## src/rtl/mix_columns_sequencer.sv

```systemverilog
// mix_columns_sequencer: column-serial AES MixColumns with valid/ready handshakes and final-round bypass
module mix_columns_sequencer #(
   parameter int COLS_PER_CYCLE = 1
) (
   input  logic         i_clock,
   input  logic         i_reset,
   input  logic         i_in_valid,
   output logic         o_in_ready,
   input  logic [127:0] i_in_state,
   input  logic         i_in_inverse,
   input  logic         i_in_bypass,
   output logic         o_out_valid,
   input  logic         i_out_ready,
   output logic [127:0] o_out_state,
   output logic         o_busy
);
   typedef enum logic [1:0] {IDLE, MIX, DONE} state_e;

   state_e       r_state, w_next;
   logic [127:0] r_work;
   logic [1:0]   r_col;
   logic         r_inv, r_out_valid, w_last;
   logic [31:0]  w_mixed [COLS_PER_CYCLE];

   if (COLS_PER_CYCLE != 1 && COLS_PER_CYCLE != 2 && COLS_PER_CYCLE != 4) begin : g_bad_cols
      $error("COLS_PER_CYCLE must be 1, 2 or 4");
   end

   function automatic logic [7:0] xt(input logic [7:0] a);
      return {a[6:0], 1'b0} ^ (a[7] ? 8'h1b : 8'h00);
   endfunction

   // f0..f3 are the products for the four circulant coefficients (2 3 1 1 or 14 11 13 9)
   function automatic logic [31:0] mix(input logic [31:0] c, input logic inv);
      logic [7:0]  a, m2, m4, m8;
      logic [7:0]  f0 [4], f1 [4], f2 [4], f3 [4];
      logic [31:0] r;
      for (int i = 0; i < 4; i++) begin
         a     = c[8*i +: 8];
         m2    = xt(a);
         m4    = xt(m2);
         m8    = xt(m4);
         f0[i] = inv ? (m8 ^ m4 ^ m2) : m2;
         f1[i] = inv ? (m8 ^ m2 ^ a)  : (m2 ^ a);
         f2[i] = inv ? (m8 ^ m4 ^ a)  : a;
         f3[i] = inv ? (m8 ^ a)       : a;
      end
      for (int i = 0; i < 4; i++)
         r[8*i +: 8] = f0[i] ^ f1[2'(i + 1)] ^ f2[2'(i + 2)] ^ f3[2'(i + 3)];
      return r;
   endfunction

   for (genvar j = 0; j < COLS_PER_CYCLE; j++) begin : g_mix
      assign w_mixed[j] = mix(r_work[{r_col + 2'(j), 5'd0} +: 32], r_inv);
   end

   assign w_last      = r_col == 2'(4 - COLS_PER_CYCLE);
   assign o_in_ready  = r_state == IDLE && !i_reset;
   assign o_busy      = r_state != IDLE;
   assign o_out_valid = r_out_valid;
   assign o_out_state = r_work;

   // state register and registered result-valid flag
   always_ff @(posedge i_clock) begin
      if (i_reset) begin
         r_state     <= IDLE;
         r_out_valid <= 1'b0;
      end else begin
         r_state     <= w_next;
         r_out_valid <= w_next == DONE;
      end
   end

   // next-state: bypass jumps straight to DONE, mixing leaves after the last column group
   always_comb begin
      w_next = r_state;
      case (r_state)
         IDLE:    if (i_in_valid) w_next = i_in_bypass ? DONE : MIX;
         MIX:     if (w_last) w_next = DONE;
         DONE:    if (i_out_ready) w_next = IDLE;
         default: w_next = IDLE;
      endcase
   end

   // working register: load on acceptance, then overwrite column groups in place
   always_ff @(posedge i_clock) begin
      if (i_reset) begin
         r_work <= '0;
         r_col  <= '0;
         r_inv  <= 1'b0;
      end else if (r_state == IDLE && i_in_valid) begin
         r_work <= i_in_state;
         r_col  <= '0;
         r_inv  <= i_in_inverse;
      end else if (r_state == MIX) begin
         for (int j = 0; j < COLS_PER_CYCLE; j++)
            r_work[{r_col + 2'(j), 5'd0} +: 32] <= w_mixed[j];
         r_col <= r_col + 2'(COLS_PER_CYCLE);
      end
   end
endmodule

```

## config.mk

```make
export PLATFORM = asap7
export DESIGN_NAME = mix_columns_sequencer
export DESIGN_NICKNAME = d
export VERILOG_FILES = /design/src/rtl/mix_columns_sequencer.sv
export SDC_FILE = /design/constraint.sdc
export NUM_CORES = 1
export LEC_CHECK = 0
export BUFFER_PORTS_ARGS = -buffer_cell BUFx3_ASAP7_75t_R
export CAP_MARGIN = 20
export CORE_UTILIZATION = 50
export CORNER = TC
export DETAILED_ROUTE_END_ITERATION = 16
export PLACE_DENSITY_LB_ADDON = 0.3
export SYNTH_ARGS = -nofsm -noshare
export SYNTH_HDL_FRONTEND = slang
export SYNTH_SLANG_ARGS = --single-unit
```

## constraint.sdc

```tcl
# times in ps, capacitances in fF
create_clock -name i_clock -period 528 [get_ports i_clock]
set_clock_uncertainty 15 [all_clocks]
set_input_delay 52.8 -clock i_clock [delete_from_list [all_inputs] [get_ports i_clock]]
set_output_delay 52.8 -clock i_clock [all_outputs]
set_load 0.5 [all_outputs]
```

Word-level counts from Yosys, hierarchy flattened --
Index checks and enable logic that the tools add are counted.
Operators by class: reductions and logical operators 7, add/sub/neg operators 2, shift operators 2, equal/unequal tests 4, mux-type cells 8
Operator list (count):
- $mux 128 | 2
- $bwmux 128 | 1
- $shift 32x9->128 const A | 1
- $shiftx 1x9->128 const A | 1
- $neg 7->9 | 1
- $mux 2 | 4
- $eq 2x2->1 const B | 3
- $pmux 2 s3 | 1
- $reduce_bool 2->1 | 2
- $add 2x1->2 const B | 1
- $eq 2x1->1 const B | 1
- $logic_and 1x1->1 | 2
- $logic_not 2->1 | 1
- $reduce_or 2->1 | 1
- $logic_not 1->1 | 1
Word-level totals: logic and storage cells 27, output and inout port bits 131, register bits after elaboration 133

Depth between registers and ports, before layout --
Gate-level depths: netlist (run 1).
depth in word-level cells 5, gate-level depth with buffers 6, gate-level depth less buffers 4

Least setup slack after synthesis (run 1) --
OpenSTA, ideal clock, no wires.
path kind reg2reg, start point register o_out_valid (netlist name), end point register r_work[10], in the netlist o_out_state[10], required time 492.5 ps, period minus slack after synthesis 247.0 ps, buffers on the path 2, data arrival time 211.5 ps, cell stages (with the launch flop) 7, slack 281.0 ps, cell sequence DFFHQNx1 -> BUFx12f -> AND2x2 -> AO32x1 -> NOR2x1 -> BUFx2 -> AO32x1
RTL lines:
- end signal, assigned | line 92 | r_work <= i_in_state;
- end signal, assigned by index | line 97 | r_work[{r_col + 2'(j), 5'd0} +: 32] <= w_mixed[j];
- end, declared | line 20 | logic [127:0] r_work;

==> flow_metrics.env, run 1 <==
export IMPL_status="finished clean"
export IMPL_final_layout_size_suffix_gt1_share_pct=58.8
export IMPL_ys_ff_latch=132
export IMPL_fp_dieW_um=13.5
export IMPL_firstDrtPassIters=4
export IMPL_syn_inst=460
export IMPL_yosys_warnings=1
export IMPL_maxSlewHeadroom_pct=12.8
export IMPL_syn_area_um2=65.8
export IMPL_fill_cells=396
export IMPL_io_pins=265
export IMPL_grt_pass1_wl_um=2910
export IMPL_cap_violations=0
export IMPL_drtAntennaViolNets=0
export IMPL_final_common_cell="BUFx2"
export IMPL_switching_power_uw=180
export IMPL_yosysTopAreaCellShare_pct=58.5
export IMPL_grt_pass1_vias=6149
export IMPL_clock_latency_ps=82
export IMPL_period_minus_slack_ps=374
export IMPL_worst_slew_pin_slew_ps=279
export IMPL_cts_tree="done"
export IMPL_grt_use_total_pct=12.8
export IMPL_drt_iter0_drc=158
export IMPL_post_place_ws_ps=173
export IMPL_initial_utilization_pct=50.9
export IMPL_die_area_um2=181
export IMPL_areaGrowthSynthToFinish_pct=70.2
export IMPL_hold_path_class="input pin to flip-flop"
export IMPL_synth_seq_area_share_pct=58.5
export IMPL_synth_area_leaders="DFFHQNx1, AO32x1, INVx1"
export IMPL_syn_area_per_cell_um2=0.143
export IMPL_place_gp_congestion=0.578
export IMPL_post_drt_wl_per_cell_um=2.21
export IMPL_crit_chain="AND2x2, AOI211x1, AO32x1"
export IMPL_die_y_um=13.5
export IMPL_p_int_uw=602
export IMPL_drt_wl_total_um=2340
export IMPL_hold_viol=0
export IMPL_setup_violations=0
export IMPL_path_class="flip-flop to flip-flop"
export IMPL_pwr_density_cell_mw_per_mm2=6990
export IMPL_rsz0062_at_grt="no"
export IMPL_dp_final_hpwl_um=1150
export IMPL_max_freq_mhz=2680
export IMPL_numCtsBuffers=17
export IMPL_whs_ps=3.90
export IMPL_multi_input_area_um2=17.8
export IMPL_clock_path_buffers=2
export IMPL_grt_max_degree=129
export IMPL_sequential_cell_area_um2=38.5
export IMPL_fin_nets=1096
export IMPL_p_sw_share_pct=23.0
export IMPL_coreArea_um2=129
export IMPL_fp_row_count=42
export IMPL_root_buffer="BUFx4"
export IMPL_path_delay_family="compound AO/OA/AOI/OAI gates"
export IMPL_drv_slew=0
export IMPL_crit_buf_inv=0
export IMPL_synth_top_area_cell="DFFHQNx1"
export IMPL_arrival_ps=431
export IMPL_end_kind="flip-flop"
export IMPL_via_per_inst=6.75
export IMPL_power_frac_clock_pct=38.5
export IMPL_timing_final_ws_setup_ps=154
export IMPL_diodes=0
export IMPL_via_count=7139
export IMPL_setup_tns_ps=0
export IMPL_slowest_stage="AOI211x1"
export IMPL_post_route_period_util_pct=70.8
export IMPL_syn_num_nets=594
export IMPL_slowest_delay_ps=120
export IMPL_worstPathRequired_ps=586
export IMPL_cts_resized=0
export IMPL_p_leak_nw=107
export IMPL_power_frac_seq_pct=42.8
export IMPL_peakVddDrop_uv=3650
export IMPL_path_max_fanout=32
export IMPL_clk_pin_slew_worst_paths_ps=13
export IMPL_io_buffers=263
export IMPL_crit_path_start_kind="flip-flop"
export IMPL_most_common_layout_cells="BUFx2, BUFx3, DFFHQNx1, INVx1, AO32x1"
export IMPL_clock_sinks=132
export IMPL_h_tree_depth=4
export IMPL_gr_total_overflow=0
export IMPL_synthDistinctLibCells=23
export IMPL_drc_errors=0
export IMPL_combPwrFrac_pct=18.7
## Yosys cell counts
master / instances
AND2x2: 2
AND3x1: 3
AND3x2: 1
AND3x4: 1
AND4x2: 1
AO32x1: 122
AO32x2: 7
AOI211x1: 1
AOI21x1: 1
BUFx12f: 1
BUFx2: 34
BUFx3: 3
BUFx6f: 4
DFFHQNx1: 132
INVx1: 131
INVx8: 1
NAND2x1: 3
NOR2x1: 5
OA211x2: 1
OA21x2: 1
OAI21x1: 2
OR4x1: 2
XNOR2x2: 1
## repair_timing
item	4_1_cts	5_1_grt
endpoints found under the hold margin	130	50
setup buffers	0	0
hold buffers	161	99
## power groups by stage
| stage | clock network, mW | registers, mW | logic [mW] |
|---|---|---|---|
| finish | 0.301 | 0.335 | 0.146 |
| global route | 0.311 | 0.335 | 0.151 |
| CTS | 0.298 | 0.334 | 0.128 |
| detailed placement | 0 | 0.343 | 0.107 |
| global placement | 0 | 0.342 | 0.106 |
| floorplan | 0 | 0.341 | 0.0543 |
## flip-flops by register name (all words and copies together) (netlist names)
name,flops
o_out_state,128
r_col,2
r_state,1
o_out_valid,1
## final timing paths
path         slack, ps             from  depth (start not counted)              end
max                154      o_out_valid                          3  o_out_state[61]
max reg2reg        154      o_out_valid                          3  o_out_state[61]
min                  4      i_out_ready                          5      o_out_valid
min reg2reg         49  o_out_state[41]                          2  o_out_state[41]
## through the flow
step | instances | utilization, % | instance area, µm² | power, mW
after global routing | 1058 | 86.6 | 112 | 0.798
after global placement | 767 | 68.0 | 87.9 | 0.448
after floorplan | 460 | - | 65.8 | 0.395
final | 1058 | 86.6 | 112 | 0.782
after detailed placement | 767 | 68.0 | 87.9 | 0.450
after CTS | 959 | 81.0 | 105 | 0.760
## cell families (layout without fill, tap and decap cells)
kind of cell	count (synthesis)	in the layout	share of synthesized area, %
buffers and inverters	174	688	14.4
AOI/OAI and AO/OA	135	135	24.2
DFF	132	132	58.5
and+or+nand+nor	18	18	2.68
xor gates and xnor gates	1	1	0.244
## area by class of cell
| type | count | area share [%] |
|---|---|---|
| Clock buffer | 30 | 4.48 |
| Sequential cell | 132 | 34.4 |
| Inverter | 132 | 5.26 |
| Clock inverter | 1 | 0.0651 |
| Timing Repair Buffer | 525 | 37.7 |
| Tap cell | 84 | 2.19 |
| Multi-Input combinational cell | 154 | 15.9 |
## metal layers
layer  global-route usage, %  wire [µm]  part of all wire (%)  vias up
M1                         -          -                     -     2626
M2                      22.8        622                    27     3592
M3                      25.5       1190                    51      745
M4                      8.32        364                    16      176
M5                      6.39        159                   6.8        0
M6                         0          0                     0        0
M7                         0          0                     0        -
## tightest hold or removal path, cell delays in order
cell     delay (ps)
BUFx3            12
NOR2x1            9
OAI21x1          13
AOI21x1          10
BUFx2            17
(Power assumes the default switching activity.)
==> run 2: changes to the inputs <==
--- a/config.mk
+++ b/config.mk
@@ -5,9 +5,10 @@
 export SDC_FILE = /design/constraint.sdc
 export NUM_CORES = 1
 export LEC_CHECK = 0
+export ABC_AREA = 1
 export BUFFER_PORTS_ARGS = -buffer_cell BUFx3_ASAP7_75t_R
 export CAP_MARGIN = 20
-export CORE_UTILIZATION = 50
+export CORE_UTILIZATION = 52
 export CORNER = TC
 export DETAILED_ROUTE_END_ITERATION = 16
 export PLACE_DENSITY_LB_ADDON = 0.3
==> constraint.sdc (replaced) <==
# times in ps, capacitances in fF
create_clock -name i_clock -period 390 [get_ports i_clock]
set_clock_uncertainty 15 [all_clocks]
set_input_delay 39 -clock i_clock [delete_from_list [all_inputs] [get_ports i_clock]]
set_output_delay 39 -clock i_clock [all_outputs]
set_load 0.5 [all_outputs]
==> run 2 against run 1 <==
The run now ends with max-slew violations, negative setup slack unresolved. Synthesized cell count grew 59%. Hold slack got worse by 3.2 ps. Sequential share of layout area shrank 10 points. Wire length rose by 30%. Combinational power rose by 120%. Critical path type unchanged. Critical endpoint is now o_out_state[116]. Highest routed layer unchanged.
==> flow_metrics.env, run 2 <==
export IMPL_status="finished, violations left"
export IMPL_violations="max-slew violations, negative setup slack"
export IMPL_peakVddDrop_uv=4420
export IMPL_rsz0062_at_grt="no"
export IMPL_drv_slew=81
export IMPL_final_layout_size_suffix_gt1_share_pct=52.7
export IMPL_firstDrtPassIters=6
export IMPL_yosys_area_share_simple_pct=33.9
export IMPL_ys_ff_latch=132
export IMPL_p_sw_share_pct=27.2
export IMPL_postLayoutCellArea_um2=159
export IMPL_end_kind="flip-flop"
export IMPL_slowest_delay_ps=100
export IMPL_worstSetupEndpoint="o_out_state[116]"
export IMPL_maxSlewHeadroom_pct=-48.9
export IMPL_crit_top_cell="NAND3x1"
export IMPL_cts_tree="done"
export IMPL_grt_pass1_vias=7939
export IMPL_numCtsBuffers=17
export IMPL_path_max_fanout=130
export IMPL_coreArea_um2=186
export IMPL_die_area_um2=250
export IMPL_p_int_uw=918
export IMPL_worst_slew_pin_slew_ps=477
export IMPL_grt_use_total_pct=11.9
export IMPL_most_common_layout_cells="BUFx2, BUFx3, INVx1, NAND2x1, DFFHQNx1"
export IMPL_synthArstFlopShare_pct=0
export IMPL_path_delay_family="simple AND/OR/NAND/NOR gates"
export IMPL_hold_viol=0
export IMPL_setup_violations=44
export IMPL_drt_iter0_drc=179
export IMPL_grt_pass1_wl_um=3800
export IMPL_syn_inst=731
export IMPL_post_drt_wl_per_cell_um=2.02
export IMPL_crit_chain="NAND3x1, BUFx10, NAND3x1, AOI21x1, BUFx2"
export IMPL_diodes=0
export IMPL_syn_area_um2=99.4
export IMPL_power_frac_seq_pct=35.5
export IMPL_wl_m2_um=880
export IMPL_initial_utilization_pct=53.5
export IMPL_max_freq_mhz=2170
export IMPL_synth_xor_area_share_pct=0
export IMPL_period_minus_slack_ps=462
export IMPL_dp_final_hpwl_um=1420
export IMPL_wl_m4_um=385
export IMPL_io_buffers=263
export IMPL_io_pins=265
export IMPL_synth_common_cells="INVx1, DFFHQNx1, NAND2x1, AOI21x1, NAND3x1"
export IMPL_reg2reg_slack_ps=-72
export IMPL_switching_power_uw=344
export IMPL_drc_errors=0
export IMPL_m3WireLength_um=1610
export IMPL_fp_row_count=50
export IMPL_place_gp_congestion=0.559
export IMPL_clock_path_buffers=2
export IMPL_hold_path_class="input pin to flip-flop"
export IMPL_largest_reg_flops=128
export IMPL_drt_wl_total_um=3030
export IMPL_synth_seq_area_share_pct=38.7
export IMPL_syn_num_nets=865
export IMPL_yosysTopAreaCellShare_pct=38.7
export IMPL_arrival_ps=523
export IMPL_timing_final_ws_setup_ps=-71.7
export IMPL_cts_resized=0
export IMPL_postCtsSetupBuffers=0
export IMPL_syn_area_per_cell_um2=0.136
export IMPL_hold_path_depth=2
export IMPL_final_common_cell="BUFx2"
export IMPL_gr_total_overflow=0
export IMPL_areaGrowthSynthToFinish_pct=59.8
export IMPL_clk_pin_slew_worst_paths_ps=16
export IMPL_via_per_inst=6.20
export IMPL_synthDistinctLibCells=17
export IMPL_synth_comb_area_leader="simple AND/OR/NAND/NOR gates"
export IMPL_crit_buf_inv=2
export IMPL_root_buffer="BUFx4"
export IMPL_pwr_density_cell_mw_per_mm2=7940
export IMPL_yosys_area_share_adder_pct=0
export IMPL_reg2reg_to="o_out_state[116]"
export IMPL_grt_max_degree=131
export IMPL_path_class="flip-flop to flip-flop"
export IMPL_combPwrFrac_pct=25.1
export IMPL_clock_sinks=132
export IMPL_dpl_cell_area_um2=122
export IMPL_synth_top_area_cell="DFFHQNx1"
export IMPL_slowest_stage="NAND3x1"
export IMPL_fin_util_pct=85.5
export IMPL_power_frac_clock_pct=39.4
export IMPL_fp_dieW_um=15.8
export IMPL_via_count=9336
export IMPL_fin_nets=1526
export IMPL_synth_compound_area_share_pct=15.8
export IMPL_h_tree_depth=4
export IMPL_drtAntennaViolNets=0
export IMPL_die_y_um=15.8
export IMPL_post_route_period_util_pct=118
export IMPL_clock_latency_ps=82
export IMPL_crit_start="o_out_valid"
export IMPL_rr_startpoint="o_out_valid"
export IMPL_crit_path_start_kind="flip-flop"
export IMPL_worst_r2r_cell_count=5
export IMPL_yosys_warnings=1
export IMPL_crit_cells=5
export IMPL_cap_violations=0
export IMPL_worstPathRequired_ps=452
export IMPL_ys_flop_type="DFFHQNx1"
export IMPL_p_leak_nw=152
export IMPL_synth_area_leaders="DFFHQNx1, NAND3x1, AOI21x1"
export IMPL_yosysMostFrequentCell="INVx1"
==> run 2: changes by cell type after synthesis, moves of 3 or more <==
cell     delta
NAND2x2     +4
BUFx12f     +5
AOI21x1   +130
BUFx2       +6
AO32x2      -7
AO32x1    -122
NAND3x1   +129
NAND2x1   +129
AND3x1      -3
==> run 2: worst min path at each step <==
stage,start,to,slack [ps]
after floorplan,i_in_bypass,o_out_valid,34
after global placement,i_in_state[60],o_out_state[60],51
after detailed placement,i_in_state[66],o_out_state[66],51
after CTS,i_in_state[16],o_out_state[16],-37
after global routing,i_reset,o_out_state[95],0.3
final,i_reset,o_out_state[114],0.7
==> run 2: routing by layer <==
metal  up-vias  part of all wire [%]  track usage [%]
M4         183                    13             5.96
M6           0                     0                0
M1        3601                     -                -
M2        4890                    29             23.4
M5           0                   5.0             4.46
M3         662                    53             24.2
M7           -                     0                0
==> run 2: final cells by class <==
| class | instances | area (µm²) |
|---|---|---|
| well taps | 100 | 2.92 |
| fillers | 592 | 27.0 |
| clock buffers | 27 | 5.85 |
| inverters | 134 | 5.93 |
| clock inverters | 5 | 0.467 |
| flip-flops and latches | 132 | 38.5 |
| multi-input cells | 409 | 49.3 |
| repair buffers | 698 | 55.9 |
==> run 2: cells by family after synthesis <==
kind of cell,Yosys count
buffers and inverters,190
AND/OR/NAND/NOR,274
AO/OA/AOI/OAI,135
flip-flops,132
==> run 2: what timing repair did <==
item	4_1_cts	5_1_grt
hold buffers	219	204
setup endpoints to repair	0	0
endpoints found under the hold margin	130	67
==> run 2: per-stage QoR <==
step                      hold WS (ps)  TNS (ps)  setup WS [ps]  cells  power, mW
after floorplan                   34.0         0            140    731      0.602
after global placement            50.6         0           83.8   1050      0.685
after detailed placement          51.1         0           83.0   1050      0.686
after CTS                        -37.4         0           72.8   1301       1.21
after global routing             0.270         0           26.4   1505       1.29
final                            0.713     -2000          -71.7   1505       1.26
==> run 2: power by group through the flow <==
stage / Sequential (mW) / Combinational, mW / Clock [mW]
floorplan: 0.458 / 0.144 / 0
global placement: 0.459 / 0.226 / 0
detailed placement: 0.459 / 0.227 / 0
CTS: 0.447 / 0.268 / 0.495
global route: 0.448 / 0.328 / 0.510
finish: 0.448 / 0.317 / 0.497
